Note: the PDK is modified. The flow below ran on ASAP7 with modified .lib files, in which the cells' delays, pin capacitances and power were randomly rescaled. The results are therefore not those of the original ASAP7. The other PDK files (.lef, .gds, wire RC) are unchanged.

==> src/rtl/raster_cmd_scheduler_if.sv <==
// Raster command scheduler bus: two requesters plus the graphics processor
// command/frame handshake, bundled for the scheduler and its environment.
interface raster_cmd_scheduler_if;
   logic        a_req;
   logic [1:0]  a_cmd;
   logic [17:0] a_args;
   logic        a_ack;
   logic        b_req;
   logic [1:0]  b_cmd;
   logic [17:0] b_args;
   logic        b_ack;
   logic [1:0]  gp_command;
   logic [17:0] gp_args;
   logic        gp_command_valid;
   logic        gp_frame_start;
   logic        frame_active;
   logic        frame_owner;
   logic        frame_done;
   logic        err_timeout;
   logic        busy;

   modport master (
      output a_req, a_cmd, a_args, b_req, b_cmd, b_args, gp_frame_start,
      input  a_ack, b_ack, gp_command, gp_args, gp_command_valid,
      input  frame_active, frame_owner, frame_done, err_timeout, busy
   );

   modport slave (
      input  a_req, a_cmd, a_args, b_req, b_cmd, b_args, gp_frame_start,
      output a_ack, b_ack, gp_command, gp_args, gp_command_valid,
      output frame_active, frame_owner, frame_done, err_timeout, busy
   );
endinterface

==> src/rtl/raster_cmd_scheduler.sv <==
// Round-robin scheduler granting one of two requesters a graphics processor
// frame: issue, wait for frame start (with timeout), stream, guard cycle.
module raster_cmd_scheduler #(
   parameter int FRAME_PIXELS  = 64,
   parameter int START_TIMEOUT = 7
) (
   input  logic                 clk,
   input  logic                 rst,
   raster_cmd_scheduler_if.slave bus
);
   localparam int CMAX = (FRAME_PIXELS > START_TIMEOUT) ? FRAME_PIXELS : START_TIMEOUT;
   localparam int CW   = (CMAX < 2) ? 1 : $clog2(CMAX);

   typedef enum logic [2:0] {IDLE, ISSUE, WAIT_START, STREAM, GUARD} state_t;

   state_t        state, state_n;
   logic [CW-1:0] cnt, cnt_n;
   logic [1:0]    cmd, cmd_n;
   logic [17:0]   args, args_n;
   logic          owner, owner_n;
   logic          prio_b, prio_b_n;
   logic          valid, valid_n;
   logic          ack_a, ack_a_n;
   logic          ack_b, ack_b_n;
   logic          active, active_n;
   logic          done, done_n;
   logic          tout, tout_n;
   logic          busy, busy_n;
   logic          grant_b;

   // Next-state and next-output logic; every output is a register fed from here
   always_comb begin
      state_n  = state;
      cnt_n    = cnt;
      cmd_n    = cmd;
      args_n   = args;
      owner_n  = owner;
      prio_b_n = prio_b;
      valid_n  = 1'b0;
      ack_a_n  = 1'b0;
      ack_b_n  = 1'b0;
      active_n = 1'b0;
      done_n   = 1'b0;
      tout_n   = 1'b0;
      grant_b  = 1'b0;
      unique case (state)
         IDLE: begin
            if (bus.a_req || bus.b_req) begin
               grant_b  = bus.b_req && (!bus.a_req || prio_b);
               state_n  = ISSUE;
               owner_n  = grant_b;
               cmd_n    = grant_b ? bus.b_cmd : bus.a_cmd;
               args_n   = grant_b ? bus.b_args : bus.a_args;
               prio_b_n = !grant_b;
               valid_n  = 1'b1;
               ack_a_n  = !grant_b;
               ack_b_n  = grant_b;
            end
         end
         ISSUE: begin
            state_n = WAIT_START;
            cnt_n   = '0;
         end
         WAIT_START: begin
            if (bus.gp_frame_start) begin
               state_n  = STREAM;
               cnt_n    = '0;
               active_n = 1'b1;
            end else if (cnt == CW'(START_TIMEOUT - 1)) begin
               state_n = IDLE;
               cnt_n   = '0;
               tout_n  = 1'b1;
            end else begin
               cnt_n = cnt + 1'b1;
            end
         end
         STREAM: begin
            if (cnt == CW'(FRAME_PIXELS - 1)) begin
               state_n = GUARD;
               cnt_n   = '0;
               done_n  = 1'b1;
            end else begin
               cnt_n    = cnt + 1'b1;
               active_n = 1'b1;
            end
         end
         GUARD: begin
            state_n = IDLE;
         end
         default: begin
            state_n = IDLE;
            cnt_n   = '0;
         end
      endcase
      busy_n = (state_n != IDLE);
   end

   // State, counter, arbitration pointer and registered outputs
   always_ff @(posedge clk or posedge rst) begin
      if (rst) begin
         state  <= IDLE;
         cnt    <= '0;
         cmd    <= '0;
         args   <= '0;
         owner  <= 1'b0;
         prio_b <= 1'b0;
         valid  <= 1'b0;
         ack_a  <= 1'b0;
         ack_b  <= 1'b0;
         active <= 1'b0;
         done   <= 1'b0;
         tout   <= 1'b0;
         busy   <= 1'b0;
      end else begin
         state  <= state_n;
         cnt    <= cnt_n;
         cmd    <= cmd_n;
         args   <= args_n;
         owner  <= owner_n;
         prio_b <= prio_b_n;
         valid  <= valid_n;
         ack_a  <= ack_a_n;
         ack_b  <= ack_b_n;
         active <= active_n;
         done   <= done_n;
         tout   <= tout_n;
         busy   <= busy_n;
      end
   end

   assign bus.gp_command       = cmd;
   assign bus.gp_args          = args;
   assign bus.gp_command_valid = valid;
   assign bus.a_ack            = ack_a;
   assign bus.b_ack            = ack_b;
   assign bus.frame_active     = active;
   assign bus.frame_owner      = owner;
   assign bus.frame_done       = done;
   assign bus.err_timeout      = tout;
   assign bus.busy             = busy;
endmodule

==> src/flat_wrapper.sv <==
// flat-port wrapper written by rule: the top's interface ports become plain ports
module raster_cmd_scheduler_flat 
#(
   parameter int FRAME_PIXELS  = 64,
   parameter int START_TIMEOUT = 7
)
  (clk, rst, bus_a_req, bus_a_cmd, bus_a_args, bus_b_req, bus_b_cmd, bus_b_args, bus_gp_frame_start, bus_a_ack, bus_b_ack, bus_gp_command, bus_gp_args, bus_gp_command_valid, bus_frame_active, bus_frame_owner, bus_frame_done, bus_err_timeout, bus_busy);
  raster_cmd_scheduler_if bus_i ();
  input  logic clk;
  input  logic rst;
  input wire logic [$bits(bus_i.a_req)-1:0] bus_a_req;
  input wire logic [$bits(bus_i.a_cmd)-1:0] bus_a_cmd;
  input wire logic [$bits(bus_i.a_args)-1:0] bus_a_args;
  input wire logic [$bits(bus_i.b_req)-1:0] bus_b_req;
  input wire logic [$bits(bus_i.b_cmd)-1:0] bus_b_cmd;
  input wire logic [$bits(bus_i.b_args)-1:0] bus_b_args;
  input wire logic [$bits(bus_i.gp_frame_start)-1:0] bus_gp_frame_start;
  output wire logic [$bits(bus_i.a_ack)-1:0] bus_a_ack;
  output wire logic [$bits(bus_i.b_ack)-1:0] bus_b_ack;
  output wire logic [$bits(bus_i.gp_command)-1:0] bus_gp_command;
  output wire logic [$bits(bus_i.gp_args)-1:0] bus_gp_args;
  output wire logic [$bits(bus_i.gp_command_valid)-1:0] bus_gp_command_valid;
  output wire logic [$bits(bus_i.frame_active)-1:0] bus_frame_active;
  output wire logic [$bits(bus_i.frame_owner)-1:0] bus_frame_owner;
  output wire logic [$bits(bus_i.frame_done)-1:0] bus_frame_done;
  output wire logic [$bits(bus_i.err_timeout)-1:0] bus_err_timeout;
  output wire logic [$bits(bus_i.busy)-1:0] bus_busy;
  assign bus_i.a_req = bus_a_req;
  assign bus_i.a_cmd = bus_a_cmd;
  assign bus_i.a_args = bus_a_args;
  assign bus_i.b_req = bus_b_req;
  assign bus_i.b_cmd = bus_b_cmd;
  assign bus_i.b_args = bus_b_args;
  assign bus_i.gp_frame_start = bus_gp_frame_start;
  assign bus_a_ack = bus_i.a_ack;
  assign bus_b_ack = bus_i.b_ack;
  assign bus_gp_command = bus_i.gp_command;
  assign bus_gp_args = bus_i.gp_args;
  assign bus_gp_command_valid = bus_i.gp_command_valid;
  assign bus_frame_active = bus_i.frame_active;
  assign bus_frame_owner = bus_i.frame_owner;
  assign bus_frame_done = bus_i.frame_done;
  assign bus_err_timeout = bus_i.err_timeout;
  assign bus_busy = bus_i.busy;
  raster_cmd_scheduler #(.FRAME_PIXELS(FRAME_PIXELS), .START_TIMEOUT(START_TIMEOUT)) u_core (.clk(clk), .rst(rst), .bus(bus_i));
endmodule
==> config.mk <==
export PLATFORM = asap7
export DESIGN_NAME = raster_cmd_scheduler_flat
export DESIGN_NICKNAME = d
export VERILOG_FILES = /design/src/rtl/raster_cmd_scheduler_if.sv /design/src/rtl/raster_cmd_scheduler.sv /design/src/flat_wrapper.sv
export SDC_FILE = /design/constraint.sdc
export NUM_CORES = 1
export LEC_CHECK = 0
export BUFFER_PORTS_ARGS = -buffer_cell BUFx2_ASAP7_75t_R
export CORE_ASPECT_RATIO = 1.4
export CORE_MARGIN = 0.5
export CORE_UTILIZATION = 55
export CORNER = WC
export CTS_CLUSTER_DIAMETER = 25
export CTS_CLUSTER_SIZE = 14
export DETAILED_ROUTE_END_ITERATION = 16
export PLACE_DENSITY = 0.95
export REMOVE_ABC_BUFFERS = 1
export SYNTH_ARGS = -nofsm -noshare
export SYNTH_HDL_FRONTEND = slang
export SYNTH_SLANG_ARGS = --single-unit
export WC_NLDM_LIB_FILES = /design/modified/asap7sc7p5t_AO_RVT_SS_nldm_211120.lib /design/modified/asap7sc7p5t_INVBUF_RVT_SS_nldm_220122.lib /design/modified/asap7sc7p5t_OA_RVT_SS_nldm_211120.lib /design/modified/asap7sc7p5t_SIMPLE_RVT_SS_nldm_211120.lib /design/modified/asap7sc7p5t_SEQ_RVT_SS_nldm_220123.lib
==> constraint.sdc <==
# times in ps, capacitances in fF
create_clock -name clk -period 870 [get_ports clk]
set_input_delay 87 -clock clk [delete_from_list [all_inputs] [get_ports clk]]
set_output_delay 87 -clock clk [all_outputs]
set_load 3 [all_outputs]
==> asap7_excerpts/config.mk <==
# From asap7/config.mk (excerpt)
# The design's config.mk overrides what is set with ?=.
export DONT_USE_CELLS          = *x1p*_ASAP7* *xp*_ASAP7*
export DONT_USE_CELLS          += SDF* ICG*
export IO_PLACER_H             ?= M4
export IO_PLACER_V             ?= M5
export MIN_ROUTING_LAYER       ?= M2
export MIN_CLK_ROUTING_LAYER   ?= M4
export MAX_ROUTING_LAYER       ?= M7
==> asap7_excerpts/tech.lef <==
# From asap7/lef/asap7_tech_1x_201209.lef (excerpt)
LAYER M2
  TYPE ROUTING ;
  DIRECTION HORIZONTAL ;
  WIDTH 0.018 ;
  PITCH 0.045 0.036 ;
END M2
LAYER M3
  TYPE ROUTING ;
  DIRECTION VERTICAL ;
  PITCH 0.036 ;
  WIDTH 0.018 ;
END M3
LAYER M4
  TYPE ROUTING ;
  DIRECTION HORIZONTAL ;
  PITCH 0.048 ;
  WIDTH 0.024 ;
END M4
LAYER M5
  TYPE ROUTING ;
  DIRECTION VERTICAL ;
  PITCH 0.048 ;
  WIDTH 0.024 ;
END M5
LAYER M6
  TYPE ROUTING ;
  DIRECTION HORIZONTAL ;
  PITCH 0.064 ;
  WIDTH 0.032 ;
END M6
LAYER M7
  TYPE ROUTING ;
  DIRECTION VERTICAL ;
  PITCH 0.064 ;
  WIDTH 0.032 ;
  TYPE ROUTING ;
  DIRECTION VERTICAL ;
END M7
# From asap7/lef/asap7sc7p5t_28_R_1x_220121a.lef (excerpt)
SITE asap7sc7p5t
  CLASS CORE ;
  SIZE 0.054 BY 0.270 ;
END asap7sc7p5t
==> asap7_excerpts/setRC.tcl <==
# From asap7/setRC.tcl (excerpt)
# Resistance in kohm and capacitance in fF, per um of wire. Final timing uses extracted values instead.
set_layer_rc -layer M2 -resistance 4.62311E-02 -capacitance 1.84542E-01
set_layer_rc -layer M3 -resistance 3.63251E-02 -capacitance 1.53955E-01
set_layer_rc -layer M4 -resistance 2.03083E-02 -capacitance 1.89434E-01
set_layer_rc -layer M5 -resistance 1.93005E-02 -capacitance 1.71593E-01
set_layer_rc -layer M6 -resistance 1.18619E-02 -capacitance 1.76146E-01
set_layer_rc -layer M7 -resistance 1.25311E-02 -capacitance 1.47030E-01
set_wire_rc -signal -resistance 3.23151E-02 -capacitance 1.73323E-01
set_wire_rc -clock -resistance 5.13971E-02 -capacitance 1.44549E-01
==> asap7_excerpts/modified/cells.lib <==
/* Modified .lib (not the original ASAP7 values) */
/* Excerpt of the modified library that the flow read. It holds, for a selection of cell families,
   the type with the most instances after synthesis of run 1. Some cells of the worst setup path
   after synthesis of run 1 are included. Some of that path's arcs have their delay table, with only
   the index points near the path's slews and loads. Of an arc's conditions, only those that set its
   delay on the path are kept. The other tables are samples, cut to their first index points. All
   files have the units and conditions of the first. Everything else is left out. */
/* /design/modified/asap7sc7p5t_AO_RVT_SS_nldm_211120.lib (modified) */
library (asap7sc7p5t_AO_RVT_SS_nldm_211120) {
  delay_model : table_lookup;
  capacitive_load_unit (1,ff);
  leakage_power_unit : "1pW";
  time_unit : "1ps";
  voltage_unit : "1V";
  nom_voltage : 0.63;
  lu_table_template (delay_template_7x7_x1) {
    variable_1 : input_net_transition;
    variable_2 : total_output_net_capacitance;
  }
  power_lut_template (power_template_7x7_x1) {
    variable_1 : input_transition_time;
    variable_2 : total_output_net_capacitance;
  }
  cell (AO221x2_ASAP7_75t_R) {
    area : 0.16038;
    leakage_power () {
      value : 2191.91;
    }
    pin (Y) {
      direction : output;
      function : "(A1 * A2) + (B1 * B2) + (C)";
      timing () {
        related_pin : "A1";
        timing_sense : positive_unate;
        timing_type : combinational;
        cell_rise (delay_template_7x7_x1) {
          index_1 ("5, 10");
          index_2 ("1.44, 2.88");
          values ( \
            "41.4224, 47.8437", \
            "42.8298, 49.2336" \
          );
        }
      }
      internal_power () {
        related_pin : "C";
        when : "(!A1 * !A2 * !B1 * !B2)";
        rise_power (power_template_7x7_x1) {
          index_1 ("5, 10");
          index_2 ("1.44, 2.88, 5.76");
          values ( \
            "0.170565, 0.177561, 0.184506", \
            "0.169055, 0.175795, 0.182875" \
          );
        }
      }
    }
    pin (A1) {
      direction : input;
      capacitance : 0.440853;
    }
    pin (A2) {
      direction : input;
      capacitance : 0.408617;
    }
    pin (B1) {
      direction : input;
      capacitance : 0.488401;
    }
    pin (B2) {
      direction : input;
      capacitance : 0.455094;
    }
    pin (C) {
      direction : input;
      capacitance : 0.45229;
    }
  }
}
/* /design/modified/asap7sc7p5t_INVBUF_RVT_SS_nldm_220122.lib (modified) */
library (asap7sc7p5t_INVBUF_RVT_SS_nldm_211120) {
  lu_table_template (delay_template_7x7_x1) {
    variable_1 : input_net_transition;
    variable_2 : total_output_net_capacitance;
  }
  cell (BUFx2_ASAP7_75t_R) {
    area : 0.0729;
    leakage_power () {
      value : 1923.62;
    }
    pin (Y) {
      direction : output;
      function : "A";
      timing () {
        related_pin : "A";
        timing_sense : positive_unate;
        timing_type : combinational;
        cell_rise (delay_template_7x7_x1) {
          index_1 ("5, 10");
          index_2 ("1.44, 2.88, 5.76");
          values ( \
            "22.9427, 27.9225, 37.0035", \
            "24.7259, 29.7281, 38.7156" \
          );
        }
      }
    }
    pin (A) {
      direction : input;
      capacitance : 0.643255;
    }
  }
  cell (INVx1_ASAP7_75t_R) {
    area : 0.04374;
    leakage_power () {
      value : 502.082;
    }
    pin (Y) {
      direction : output;
      function : "!A";
      timing () {
        related_pin : "A";
        timing_sense : negative_unate;
        timing_type : combinational;
        cell_rise (delay_template_7x7_x1) {
          index_1 ("5, 10");
          index_2 ("0.72, 1.44, 2.88");
          values ( \
            "11.5258, 16.963, 27.6993", \
            "13.5784, 19.0531, 29.8017" \
          );
        }
      }
    }
    pin (A) {
      direction : input;
      capacitance : 0.584554;
    }
  }
}
/* /design/modified/asap7sc7p5t_OA_RVT_SS_nldm_211120.lib (modified) */
library (asap7sc7p5t_OA_RVT_SS_nldm_211120) {
  lu_table_template (delay_template_7x7_x1) {
    variable_1 : input_net_transition;
    variable_2 : total_output_net_capacitance;
  }
  cell (OAI21x1_ASAP7_75t_R) {
    area : 0.11664;
    leakage_power () {
      value : 2558.34;
    }
    pin (Y) {
      direction : output;
      function : "(!A1 * !A2) + (!B)";
      timing () {
        related_pin : "A1";
        timing_sense : negative_unate;
        timing_type : combinational;
        cell_rise (delay_template_7x7_x1) {
          index_1 ("5, 10, 20");
          index_2 ("0.72, 1.44");
          values ( \
            "11.7874, 15.4349", \
            "12.8879, 16.518", \
            "15.2478, 18.887" \
          );
        }
      }
    }
    pin (A1) {
      direction : input;
      capacitance : 0.956263;
    }
    pin (A2) {
      direction : input;
      capacitance : 0.813161;
    }
    pin (B) {
      direction : input;
      capacitance : 1.08583;
    }
  }
}
/* /design/modified/asap7sc7p5t_SIMPLE_RVT_SS_nldm_211120.lib (modified) */
library (asap7sc7p5t_SIMPLE_RVT_SS_nldm_211120) {
  lu_table_template (delay_template_7x7_x1) {
    variable_1 : input_net_transition;
    variable_2 : total_output_net_capacitance;
  }
  power_lut_template (power_template_7x7_x1) {
    variable_1 : input_transition_time;
    variable_2 : total_output_net_capacitance;
  }
  cell (AND2x2_ASAP7_75t_R) {
    area : 0.08748;
    pin (Y) {
      direction : output;
      function : "(A * B)";
      timing () {
        related_pin : "B";
        timing_sense : positive_unate;
        timing_type : combinational;
        cell_rise (delay_template_7x7_x1) {
          index_1 ("5, 10, 20, 40");
          index_2 ("1.44, 2.88");
          values ( \
            "24.0775, 28.966", \
            "25.4923, 30.3789", \
            "28.2617, 33.1349", \
            "33.6729, 38.5262" \
          );
        }
      }
    }
    pin (A) {
      direction : input;
      capacitance : 0.487771;
    }
    pin (B) {
      direction : input;
      capacitance : 0.534523;
    }
  }
  cell (AND2x4_ASAP7_75t_R) {
    area : 0.1458;
    pin (Y) {
      direction : output;
      function : "(A * B)";
      timing () {
        related_pin : "A";
        timing_sense : positive_unate;
        timing_type : combinational;
        cell_fall (delay_template_7x7_x1) {
          index_1 ("80, 160");
          index_2 ("2.88, 5.76, 11.52");
          values ( \
            "45.523, 49.7186, 56.7312", \
            "59.0901, 63.717, 71.1094" \
          );
        }
      }
    }
    pin (A) {
      direction : input;
      capacitance : 1.03857;
    }
    pin (B) {
      direction : input;
      capacitance : 0.997212;
    }
  }
  cell (AND3x1_ASAP7_75t_R) {
    area : 0.08748;
    leakage_power () {
      value : 1598.27;
    }
    pin (Y) {
      direction : output;
      function : "(A * B * C)";
      internal_power () {
        related_pin : "C";
        rise_power (power_template_7x7_x1) {
          index_1 ("5, 10, 20");
          index_2 ("0.72, 1.44, 2.88");
          values ( \
            "0.0953098, 0.0988515, 0.102493", \
            "0.0930352, 0.0964983, 0.100136", \
            "0.0898668, 0.0931106, 0.0966706" \
          );
        }
      }
    }
    pin (A) {
      direction : input;
      capacitance : 0.598048;
    }
    pin (B) {
      direction : input;
      capacitance : 0.557135;
    }
    pin (C) {
      direction : input;
      capacitance : 0.556274;
    }
  }
  cell (NAND2x1_ASAP7_75t_R) {
    area : 0.08748;
    leakage_power () {
      value : 1070.89;
    }
    pin (Y) {
      direction : output;
      function : "(!A) + (!B)";
      timing () {
        related_pin : "A";
        timing_sense : negative_unate;
        timing_type : combinational;
        cell_rise (delay_template_7x7_x1) {
          index_1 ("5, 10");
          index_2 ("0.72, 1.44");
          values ( \
            "18.4174, 24.2573", \
            "20.4404, 26.3304" \
          );
        }
      }
    }
    pin (A) {
      direction : input;
      capacitance : 1.02664;
    }
    pin (B) {
      direction : input;
      capacitance : 1.02613;
    }
  }
  cell (NOR2x1_ASAP7_75t_R) {
    area : 0.08748;
    leakage_power () {
      value : 1609.51;
    }
    pin (Y) {
      direction : output;
      function : "(!A * !B)";
      timing () {
        related_pin : "A";
        timing_sense : negative_unate;
        timing_type : combinational;
        cell_rise (delay_template_7x7_x1) {
          index_1 ("5, 10");
          index_2 ("0.72, 1.44, 2.88");
          values ( \
            "15.6181, 20.8262, 31.1287", \
            "17.446, 22.6928, 33.0376" \
          );
        }
      }
    }
    pin (A) {
      direction : input;
      capacitance : 1.05303;
    }
    pin (B) {
      direction : input;
      capacitance : 1.07033;
    }
  }
  cell (OR4x2_ASAP7_75t_R) {
    area : 0.11664;
    leakage_power () {
      value : 1108.17;
    }
    pin (Y) {
      direction : output;
      function : "(A) + (B) + (C) + (D)";
    }
    pin (A) {
      direction : input;
      capacitance : 0.784415;
    }
    pin (B) {
      direction : input;
      capacitance : 0.721031;
    }
    pin (C) {
      direction : input;
      capacitance : 0.717662;
    }
    pin (D) {
      direction : input;
      capacitance : 0.743065;
    }
  }
  cell (OR5x2_ASAP7_75t_R) {
    area : 0.13122;
    pin (Y) {
      direction : output;
      function : "(A) + (B) + (C) + (D) + (E)";
      timing () {
        related_pin : "E";
        timing_sense : positive_unate;
        timing_type : combinational;
        cell_fall (delay_template_7x7_x1) {
          index_1 ("10, 20");
          index_2 ("1.44, 2.88");
          values ( \
            "85.2072, 93.1141", \
            "87.0961, 94.9956" \
          );
        }
      }
    }
    pin (A) {
      direction : input;
      capacitance : 0.684977;
    }
    pin (B) {
      direction : input;
      capacitance : 0.613544;
    }
    pin (C) {
      direction : input;
      capacitance : 0.611198;
    }
    pin (D) {
      direction : input;
      capacitance : 0.614526;
    }
    pin (E) {
      direction : input;
      capacitance : 0.66814;
    }
  }
  cell (TIEHIx1_ASAP7_75t_R) {
    area : 0.04374;
    leakage_power () {
      value : 1.13981;
    }
    pin (H) {
      direction : output;
      function : "1";
    }
  }
  cell (XOR2x2_ASAP7_75t_R) {
    area : 0.16038;
    leakage_power () {
      value : 3521.94;
    }
    pin (Y) {
      direction : output;
      function : "(A * !B) + (!A * B)";
      timing () {
        related_pin : "B";
        timing_sense : negative_unate;
        timing_type : combinational;
        when : "A";
        cell_rise (delay_template_7x7_x1) {
          index_1 ("20, 40");
          index_2 ("1.44, 2.88");
          values ( \
            "69.2792, 77.0572", \
            "77.9133, 85.6699" \
          );
        }
      }
    }
    pin (A) {
      direction : input;
      capacitance : 0.83031;
    }
    pin (B) {
      direction : input;
      capacitance : 0.883133;
    }
  }
}
/* /design/modified/asap7sc7p5t_SEQ_RVT_SS_nldm_220123.lib (modified) */
library (asap7sc7p5t_SEQ_RVT_SS_nldm_220123) {
  lu_table_template (delay_template_7x7) {
    variable_1 : input_net_transition;
    variable_2 : total_output_net_capacitance;
  }
  power_lut_template (passive_power_template_7x1) {
    variable_1 : input_transition_time;
  }
  cell (DFFASRHQNx1_ASAP7_75t_R) {
    area : 0.37908;
    leakage_power () {
      value : 3764.13;
    }
    pin (QN) {
      direction : output;
      function : "IQN";
      timing () {
        related_pin : "CLK";
        timing_sense : non_unate;
        timing_type : rising_edge;
        cell_fall (delay_template_7x7) {
          index_1 ("5, 10");
          index_2 ("2.88, 5.76");
          values ( \
            "109.089, 130.666", \
            "111.038, 132.6" \
          );
        }
      }
    }
    pin (CLK) {
      direction : input;
      capacitance : 0.442662;
      internal_power () {
        when : "(!D * !RESETN * !SETN * !QN)";
        rise_power (passive_power_template_7x1) {
          index_1 ("5, 10");
          values ( \
            "0.333261, 0.330793" \
          );
        }
      }
    }
    pin (D) {
      direction : input;
      capacitance : 0.538367;
    }
    pin (RESETN) {
      direction : input;
      capacitance : 0.718106;
    }
    pin (SETN) {
      direction : input;
      capacitance : 1.04694;
    }
    ff (IQN,IQNN) {
      clear : "!SETN";
      clocked_on : "CLK";
      next_state : "!D";
      preset : "!RESETN";
    }
  }
}
The following results are with the modified .lib, not the original.
# == Use of the excerpt's cells after synthesis of run 1 ==
# synth_cells_by_type
cell_type,n,area_um2
DFFASRHQNx1,37,14.026
INVx1,33,1.443
AND3x1,28,2.449
AO221x2,11,1.764
NAND2x1,7,0.612
BUFx2,7,0.510
OAI21x1,5,0.583
AND2x2,5,0.437
XOR2x2,2,0.321
OR4x2,2,0.233
AND2x4,1,0.146
OR5x2,1,0.131
NOR2x1,1,0.087
TIEHIx1,1,0.044
types not in the excerpt (15),35,4.301
all cells,176,27.090

# == Worst setup path after synthesis of run 1, arc by arc ==
# No wires, ideal clock.
# synth_launch
kind,register -> register
launch_clock_arrival_ps,0.0
# synth_path_arcs
cell_type,arc,edge_in_out,in_slew_ps,fanout,output_load_fF,cell_delay_ps,out_arrival_ps
DFFASRHQNx1,CLK->QN,rise->fall,0.0,7,5.55,127.1,127.1
AND2x4,A->Y,fall->fall,89.3,7,4.75,49.9,177.0
OR5x2,E->Y,fall->fall,19.2,3,2.28,91.6,268.6
XOR2x2,B->Y,fall->rise,36.9,1,0.53,71.7,340.3
AND2x2,B->Y,rise->rise,19.2,1,0.54,25.0,365.2
# synth_path_end
arrival_ps,365.2
required_ps,835.1
path_slack_ps,469.8

The following results are with the modified .lib, not the original.
==> summary.md, run 1 <==
### STA
* final critical-path required period: 562 ps
* worst clock skew: 8.54 ps
* maximum operating frequency: 1780 MHz
* # setup viols final: 0
* period utilization: 64.6%
* Worst Max-Slew Pin Slew: 242 ps
* unrepaired setup endpoints after global routing: no
* pins over their slew limit: 0
* Setup Total Neg Slack: 0 ps
* Slew HR: 24.5%
* hold violation total from the final report: 0

### Critical path
* kind of end point of the critical path: flip-flop
* critical path start-end classification: flip-flop to flip-flop
* slowest cell on the critical path: DFFASRHQNx1
* cell repeated most along the worst path: AND3x1
* cell-by-cell listing of the critical path: AND3x1 -> OAI21x1 -> INVx2 -> AND3x1 -> AO221x2
* top fanout value on the critical path: 27
* data arrival time of the critical path: 609 ps
* Crit path required time: 917 ps
* cell type group with the largest total delay on the critical path: flip-flops
* kind of launch point of the worst setup path: flip-flop
* crit-path max cell delay: 174 ps
* Crit path buffers/inverters: 1

### Clock tree
* H-tree level count: 2
* number of resized instances in the post-cts repair step: 0
* number of buffers added to fix hold violations after cts: 0
* clock latency at the later pin of the worst-skew pair: 77 ps
* maximum clock path buffer count: 2
* number of buffers added by the clock tree synthesis step: 5
* clock net sink count: 37
* CTS tree: built
* Post-CTS Setup Inserts: 0
* clock root buffer: BUFx2
* Clock Pin Slew Worst Setup and Hold Paths: 54 ps

### Drt
* remaining routing DRC violations: 0
* number of violations reported at the end of detailed-routing iteration 0: 134
* vias after detailed routing: 2083
* Total Wirelength: 508 um
* residual antenna-violating net count after detailed routing: 0
* drt pass-1 iters: 4
* vias per cell: 6.06
* WL/cell: 1.48 um

### Power and ir drop
* IR drop worst, VDD: 3.65 mV
* ratio of total power to cell area: 6450 mW/mm^2
* Total Power: 229 uW
* Leakage: 0.311 uW

### Yosys
* number of cells produced by synthesis: 176
* mapped cell area: 27.1 um^2
* flops & latches, synth: 37
* number of synthesis warnings: 1
* per-instance average area after synthesis: 0.154 um^2
* Netlist cell types: 29
* share of synthesized area occupied by flip-flops and latches: 51.8%

### Worst hold path
* Hold Path Class: input port to flip-flop

### Global routing
* grt ovf: 0
* Global Route Usage Sum: 10.4%
* largest net degree at the start of global routing: 38
* via count of the first global-routing pass: 2075
* global-route wire length before repair: 870 um

### Place
* routability congestion estimate: 0.492
* total half-perimeter wirelength after legalization and detailed placement: 402 um
* Port Buffers: 72

### Cells and area
* Final Core Density: 74.6%
* layout net count: 328
* area delta synth->final: 31.3%
* number of inserted diodes: 0
* highest-count cells in the layout ignoring fill and taps: BUFx2 (79), DFFASRHQNx1 (37), TIEHIx1 (37)
* most common library cell in the layout ignoring fill and taps: BUFx2
* share of post-route cells with drive strength above 1: 40.1%

### Floorplan
* Cell Rows: 30
* horizontal die dimension: 6.93 um
* area of the core: 47.7 um^2
* overall die area: 64.5 um^2
* number of top-level pins: 73
* effective utilization at floorplan: 56.8%
* die extent in y: 9.30 um

### Flow run
* # Max-Cap Violations: 0

### Outcome
* outcome: completed

## area by class of cell
| class | count | area, um^2 |
|---|---|---|
| sequential | 37 | 14.0 |
| fill | 234 | 12.1 |
| multi-input combinational | 94 | 10.6 |
| timing repair buffer | 74 | 5.39 |
| tap | 60 | 1.75 |
| tie | 37 | 1.62 |
| inverter | 34 | 1.52 |
| clock buffer | 6 | 0.510 |
| clock inverter | 2 | 0.146 |
## power breakdown
group          total (uW)  switching [uW]  leakage [uW]  internal (uW)
registers             104            12.2        0.0795           91.4
logic                98.8            42.4         0.223           56.2
clock network        26.8            13.7       0.00920           13.1
total                 229            68.2         0.311            161
## routing by layer
metal	wire, um	share of wire [%]	track usage (%)	vias up
M7	0	0	0	-
M6	0	0	0	0
M5	32	6.3	4.16	0
M4	59	12	3.65	49
M3	260	51	21.9	164
M2	155	31	21.3	1090
M1	-	-	-	780
## worst paths after layout
check / slack (ps) / cells past startpoint / end / startpoint
worst max-delay path: 308 / 5 / u_core.bus.gp_command[1] / u_core.state[0]
worst min-delay path: 31 / 2 / u_core.bus.gp_args[4] / bus_b_args[4]
worst max register to register: 308 / 5 / u_core.bus.gp_command[1] / u_core.state[0]
worst min register to register: 87 / 1 / u_core.bus.gp_command[0] / u_core.bus.gp_command[0]
max in group asynchronous: 729 / 3 / u_core.bus.gp_args[3] / rst
min in group asynchronous: 77 / 3 / u_core.bus.gp_args[1] / rst
## cell families (layout without fill, tap and decap cells)
logic type                after synthesis  count (layout)  share of synthesized area (%)
and+or+nand+nor                        53              53                           18.2
buffers and inverters                  44             116                           8.93
AOI/OAI and AO/OA                      39              39                           19.7
DFF                                    37              37                           51.8
xor gates and xnor gates                2               2                           1.18
other                                   1              37                          0.161
## synthesized netlist by cell type, drive strengths merged
library cell	instances	area [um^2]
OR2	3	0.350
AND2	6	0.583
OR4	3	0.335
AO221	17	2.64
OR3	2	0.175
NAND2	7	0.612
NOR2	1	0.0875
AOI21	7	0.816
TIEHI	1	0.0437
AO21	2	0.175
OA211	1	0.117
AND4	2	0.219
OR5	1	0.131
OAI21	5	0.583
OA21	3	0.306
XOR2	2	0.321
BUF	10	0.919
DFFASRHQN	37	14.0
AND3	28	2.45
AOI211	4	0.700
INV	34	1.50
## flip-flops by register name (all words and copies together) (netlist names)
register,count
u_core.bus.frame_owner,1
u_core.bus.err_timeout,1
u_core.bus.frame_done,1
u_core.bus.gp_command,2
u_core.bus.gp_command_valid,1
u_core.bus.b_ack,1
u_core.bus.frame_active,1
u_core.bus.a_ack,1
u_core.prio_b,1
u_core.state,2
u_core.cnt,6
u_core.bus.busy,1
u_core.bus.gp_args,18
## per-stage QoR
| step | hold slack, ps | setup WS (ps) | cells | cell area [um^2] |
|---|---|---|---|---|
| after floorplan | 83.5 | 386 | 202 | 27.7 |
| after global placement | 86.2 | 339 | 336 | 34.9 |
| after detailed placement | 89.0 | 322 | 336 | 34.9 |
| after CTS | 30.0 | 310 | 344 | 35.6 |
| after global routing | 26.4 | 286 | 344 | 35.6 |
| final | 30.8 | 308 | 344 | 35.6 |
No activity file was read; power rests on OpenSTA's default activity.
==> run 2: changes to the inputs <==
Settings changed: CORE_UTILIZATION 55 to 51, PLACE_DENSITY 0.95 to 0.9.
Clock period 870 ps to 540 ps, I/O delays scaled along.
The following results are with the modified .lib, not the original.
==> run 2 against run 1 <==
First-iteration DRC count decreased by 63%; wire length up 8.3%; clock power up 84%; non-clock buffer count grew 22; largest power group is now combinational logic; final area rose by 5.1%; critical path type unchanged; cell count is 7.0% higher; clock skew fell by 0.84 ps; global-route usage decreased by 0.42 points; sequential share of layout area shrank 1.9 points; clock-buffer cell count rose by 1.
==> summary.md, run 2 (synthesized netlist as in run 1, its figures left out) <==
### Place
* Port Buffers: 72
* routability congestion estimate: 0.506
* total half-perimeter wirelength after legalization and detailed placement: 416 um

### Floorplan
* horizontal die dimension: 7.16 um
* effective utilization at floorplan: 53.0%
* die extent in y: 9.62 um
* number of top-level pins: 73
* overall die area: 68.9 um^2
* Cell Rows: 31
* area of the core: 51.1 um^2

### Critical path
* Critical Path End: u_core.cnt[4]
* logic depth of the worst register-to-register path: 4
* flop-to-flop setup slack: 119 ps
* kind of launch point of the worst setup path: flip-flop
* origin of the critical flop-to-flop path: u_core.state[1]
* timing startpoint of the critical path: u_core.state[1]
* top fanout value on the critical path: 7
* reg-to-reg endpoint: u_core.cnt[4]
* Crit path required time: 591 ps
* data arrival time of the critical path: 471 ps
* critical path start-end classification: flip-flop to flip-flop
* kind of end point of the critical path: flip-flop

### Drt
* Total Wirelength: 550 um
* residual antenna-violating net count after detailed routing: 0
* number of violations reported at the end of detailed-routing iteration 0: 49
* WL/cell: 1.49 um
* remaining routing DRC violations: 0
* vias per cell: 5.94
* vias after detailed routing: 2187
* drt pass-1 iters: 4

### Cells and area
* number of flip-flops under the largest register name: 18
* number of fill cells: 260
* highest-count cells in the layout ignoring fill and taps: BUFx2 (100), DFFASRHQNx1 (37), TIEHIx1 (37)
* Final Core Density: 73.2%
* share of post-route cells with drive strength above 1: 44.4%
* area delta synth->final: 38.0%
* sequential standard cell area: 14.0 um^2
* most common library cell in the layout ignoring fill and taps: BUFx2
* area of the multi-input gates: 10.6 um^2
* number of inserted diodes: 0
* layout net count: 350

### Global routing
* via count of the first global-routing pass: 1949
* global-route wire length before repair: 848 um
* Global Route Usage Sum: 10.0%
* largest net degree at the start of global routing: 27
* grt ovf: 0

### Clock tree
* H-tree level count: 2
* Clock Pin Slew Worst Setup and Hold Paths: 51 ps
* Post-CTS Setup Inserts: 0
* number of buffers added by the clock tree synthesis step: 5
* number of resized instances in the post-cts repair step: 0
* CTS tree: built
* clock net sink count: 37
* clock root buffer: BUFx2
* clock latency at the later pin of the worst-skew pair: 78 ps
* maximum clock path buffer count: 2

### STA
* Slew HR: 45.2%
* period utilization: 78.0%
* pins over their slew limit: 0
* maximum operating frequency: 2380 MHz
* # setup viols final: 0
* Worst Max-Slew Pin Slew: 175 ps
* hold violation total from the final report: 0
* worst clock skew: 7.69 ps
* final critical-path required period: 421 ps
* unrepaired setup endpoints after global routing: no
* Setup Total Neg Slack: 0 ps

### Flow run
* # Max-Cap Violations: 0

### Power and ir drop
* Leakage: 0.337 uW
* Logic pwr share: 44.0%
* switching share of power: 29.3%
* net switching power of the design: 112 uW
* IR drop worst, VDD: 2.72 mV
* ratio of total power to cell area: 10200 mW/mm^2
* register share of total power: 43.1%
* internal power summed over all cells: 269 uW
* clock network fraction of design power: 12.9%

### Outcome
* outcome: completed

### Worst hold path
* Hold Path Class: input port to flip-flop

==> run 2: layout make-up <==
cell class                 count  area share (%)
inverter                      34            4.06
tie                           37            4.33
timing repair buffer          96            18.9
multi-input combinational     94            28.4
clock inverter                 1           0.234
sequential                    37            37.5
tap                           62            4.84
clock buffer                   7            1.76
==> run 2: metrics by stage <==
step | area [um^2] | hold WS, ps | power [uW] | std cells | setup slack [ps]
after floorplan | 27.7 | 65.6 | 278 | 202 | 55.9
after global placement | 35.2 | 86.3 | 329 | 340 | 134
after detailed placement | 35.2 | 87.6 | 331 | 340 | 128
after CTS | 36.5 | 0.164 | 380 | 356 | 120
after global routing | 37.4 | 0.0982 | 391 | 368 | 114
final | 37.4 | 5.75 | 381 | 368 | 119
==> run 2: timing repair <==
item | CTS | global route
hold buffers | 8 | 12
endpoints found under the setup margin | 0 | 0
hold endpoints to repair | 25 | 12
==> run 2: worst min-delay path by stage <==
stage	start	end	slack (ps)	cells after the start
CTS	bus_b_args[7]	u_core.bus.gp_args[7]	0.2	2
global route	bus_b_args[10]	u_core.bus.gp_args[10]	0.1	2
global placement	u_core.bus.gp_args[2]	u_core.bus.gp_args[2]	86	1
finish	bus_b_args[10]	u_core.bus.gp_args[10]	6	2
floorplan	bus_a_args[0]	u_core.bus.gp_args[0]	66	2
detailed placement	u_core.bus.gp_args[2]	u_core.bus.gp_args[2]	88	1
==> run 2: power groups by stage <==
stage / registers (uW) / clock network [uW] / logic (uW)
floorplan: 168 / 0 / 110
CTS: 164 / 49.9 / 166
global route: 165 / 52.2 / 173
global placement: 166 / 0 / 162
finish: 164 / 49.3 / 168
detailed placement: 167 / 0 / 164
==> run 2: critical path, cell delays in order (launching register included) <==
cell and delay (ps):
DFFASRHQNx1 149, AND2x4 52, OR5x2 94, XOR2x2 73, AND2x2 25
==> run 2: per-layer routing <==
layer  up-vias  wire [um]  global-route usage [%]
M1         824          -                       -
M2        1147        177                    21.2
M3         174        282                    21.0
M4          42         62                    2.99
M5           0         28                    3.85
M6           0          0                       0
M7           -          0                       0
==> run 3: changes to the inputs <==
Settings changed: ABC_AREA set to 1, CORE_UTILIZATION 51 to 53, PLACE_DENSITY 0.9 to 0.91.
Clock period 540 ps to 420 ps, I/O delays scaled along.
The following results are with the modified .lib, not the original.
==> run 3 against run 2 <==
Highest routed layer unchanged; sequential share of layout area fell by 2.6 points; cell count grew 16%; critical path depth is 2 higher; critical path type unchanged.
==> summary.md, run 3 <==
### STA
* hold violation total from the final report: 0
* period utilization: 91.2%
* Worst Max-Slew Pin Slew: 142 ps
* Slew HR: 55.6%
* final critical-path required period: 383 ps
* maximum operating frequency: 2610 MHz
* worst clock skew: 7.72 ps
* pins over their slew limit: 0
* # setup viols final: 0
* unrepaired setup endpoints after global routing: no
* Setup Total Neg Slack: 0 ps

### Drt
* detailed-routed wire length on M4: 52 um
* Total Wirelength: 489 um
* vias after detailed routing: 2217
* wire length on M2: 154 um
* vias per cell: 5.20
* number of violations reported at the end of detailed-routing iteration 0: 9
* length of routed M3 wiring: 259 um
* WL/cell: 1.15 um
* drt pass-1 iters: 2
* remaining routing DRC violations: 0
* residual antenna-violating net count after detailed routing: 0

### Clock tree
* clock net sink count: 37
* clock latency at the later pin of the worst-skew pair: 75 ps
* clock root buffer: BUFx2
* CTS tree: built
* H-tree level count: 2
* maximum clock path buffer count: 2
* Post-CTS Setup Inserts: 0
* number of buffers added by the clock tree synthesis step: 5
* Clock Pin Slew Worst Setup and Hold Paths: 46 ps

### Power and ir drop
* switching share of power: 32.8%
* clock network fraction of design power: 9.6%
* Logic pwr share: 49.3%
* IR drop worst, VDD: 2.93 mV
* ratio of total power to cell area: 13000 mW/mm^2
* net switching power of the design: 171 uW
* Total Power: 523 uW
* Leakage: 0.366 uW
* internal power summed over all cells: 351 uW
* register share of total power: 41.1%

### Flow run
* # Max-Cap Violations: 0

### Global routing
* via count of the first global-routing pass: 2184
* grt ovf: 0
* M2 Usage GRT: 17.0%
* Global Route Usage Sum: 9.03%
* M4 track demand over resource: 4.31%
* M3 layer usage reported by global route: 19.5%
* global-route wire length before repair: 873 um
* peak-usage layer in the global routing report: M3
* largest net degree at the start of global routing: 41

### Yosys
* top cell type by total area after synthesis: DFFASRHQNx1
* most used flip-flop cell after synthesis: DFFASRHQNx1
* top area cells in the synthesized netlist: DFFASRHQNx1 (45%), OAI21x1 (12%), INVx1 (9.4%)
* share of synthesized area occupied by flip-flops and latches: 45.0%
* per-instance average area after synthesis: 0.125 um^2
* mapped cell area: 31.2 um^2
* number of synthesis warnings: 1
* Netlist cell types: 26
* number of cells produced by synthesis: 250
* asr flop ratio synth: 100%
* Commonest cells post-synth: INVx1 (67), DFFASRHQNx1 (37), OAI21x1 (32), NOR2x1 (28), NAND2x1 (25)
* fraction of synthesized cell area taken by the top area cell type: 45.0%
* most repeated cell in the gate-level netlist after synthesis: INVx1
* flops & latches, synth: 37

### Cells and area
* layout net count: 406
* most common library cell in the layout ignoring fill and taps: BUFx2
* area delta synth->final: 28.7%
* sequential standard cell area: 14.0 um^2
* number of fill cells: 307
* area of the multi-input gates: 13.2 um^2
* number of flip-flops under the largest register name: 18
* number of inserted diodes: 0
* highest-count cells in the layout ignoring fill and taps: BUFx2 (79), INVx1 (66), DFFASRHQNx1 (37), TIEHIx1 (37), OAI21x1 (32)
* share of post-route cells with drive strength above 1: 28.3%

### Floorplan
* area of the core: 57.3 um^2
* die extent in y: 10.1 um
* Cell Rows: 33
* horizontal die dimension: 7.48 um
* overall die area: 75.4 um^2
* number of top-level pins: 73
* effective utilization at floorplan: 54.5%

### Outcome
* outcome: completed

### Critical path
* Crit path required time: 465 ps
* top fanout value on the critical path: 34
* kind of launch point of the worst setup path: flip-flop
* critical path start-end classification: flip-flop to flip-flop
* kind of end point of the critical path: flip-flop
* data arrival time of the critical path: 428 ps

### Place
* Port Buffers: 72
* routability congestion estimate: 0.518
* total half-perimeter wirelength after legalization and detailed placement: 418 um

### Worst hold path
* Hold Path Class: input port to flip-flop

-- run 3: cell count changes after synthesis, sizes merged, moves of 17 or more --
cell   change
NAND2     +19
INV       +35
AO21      +21
NOR2      +28
AND3      -23
OAI21     +27
AO221     -17
-- run 3: kinds of logic (layout without fill, tap and decap cells) --
kind of cell | count (synthesis) | in the layout | synth area share, %
DFF | 37 | 37 | 45.0
xor gates and xnor gates | 1 | 1 | 0.514
and+or+nand+nor | 74 | 74 | 22.0
buffers and inverters | 78 | 152 | 12.5
AOI/OAI and AO/OA | 59 | 59 | 19.9
other | 1 | 37 | 0.140
-- run 3: power by group through the flow --
stage / Combinational (uW) / Sequential [uW] / Clock (uW)
floorplan: 194 / 215 / 0
global placement: 256 / 218 / 0
detailed placement: 259 / 218 / 0
CTS: 260 / 215 / 50.7
global route: 270 / 217 / 52.7
finish: 258 / 215 / 50.1
-- run 3: final timing paths --
kind / startpoint / to / slack (ps) / cells after the start
worst max register to register: u_core.state[1] / u_core.bus.gp_args[1] / 37 / 6
worst max-delay path: u_core.state[1] / u_core.bus.gp_args[1] / 37 / 6
min in group asynchronous: rst / u_core.bus.gp_args[0] / 13 / 3
worst min-delay path: bus_b_args[11] / u_core.bus.gp_args[11] / 7 / 4
max in group asynchronous: rst / u_core.bus.gp_args[2] / 279 / 4
worst min register to register: u_core.prio_b / u_core.prio_b / 81 / 1
-- run 3: timing repair --
action	CTS	global route
gates resized for setup	0	0
hold endpoints to repair	17	0
hold buffers	1	0
-- run 3: per-layer routing --
layer,part of all wire [%],up-vias
M7,0,-
M6,0,0
M5,4.7,0
M4,11,36
M3,53,148
M2,31,1110
M1,-,923
-- run 3: worst max-delay path, stage by stage (launching register included) --
cell         delay [ps]
DFFASRHQNx1         129
AND2x4               48
NAND2x2              30
NOR2x2               31
BUFx6f               47
NOR2x1               26
AO21x1               28
-- run 3: area by class of cell --
type / instances / area share [%]
inverter: 69 / 7.66
timing repair buffer: 77 / 14.4
multi-input combinational: 134 / 33.0
tap: 66 / 4.79
clock buffer: 6 / 1.27
sequential: 37 / 34.9
tie: 37 / 4.03
-- run 3: per-stage QoR --
step / std cells / instance area, um^2 / setup WS (ps) / hold WS (ps) / util [%]
global placement: 419 / 39.6 / 56.9 / 81.4 / 69.1
CTS: 426 / 40.2 / 43.0 / 6.37 / 70.2
global route: 426 / 40.2 / 28.5 / 2.97 / 70.2
finish: 426 / 40.2 / 36.8 / 7.33 / 70.2
floorplan: 277 / 31.9 / -93.2 / 61.7 / -
detailed placement: 419 / 39.6 / 42.6 / 81.9 / 69.1
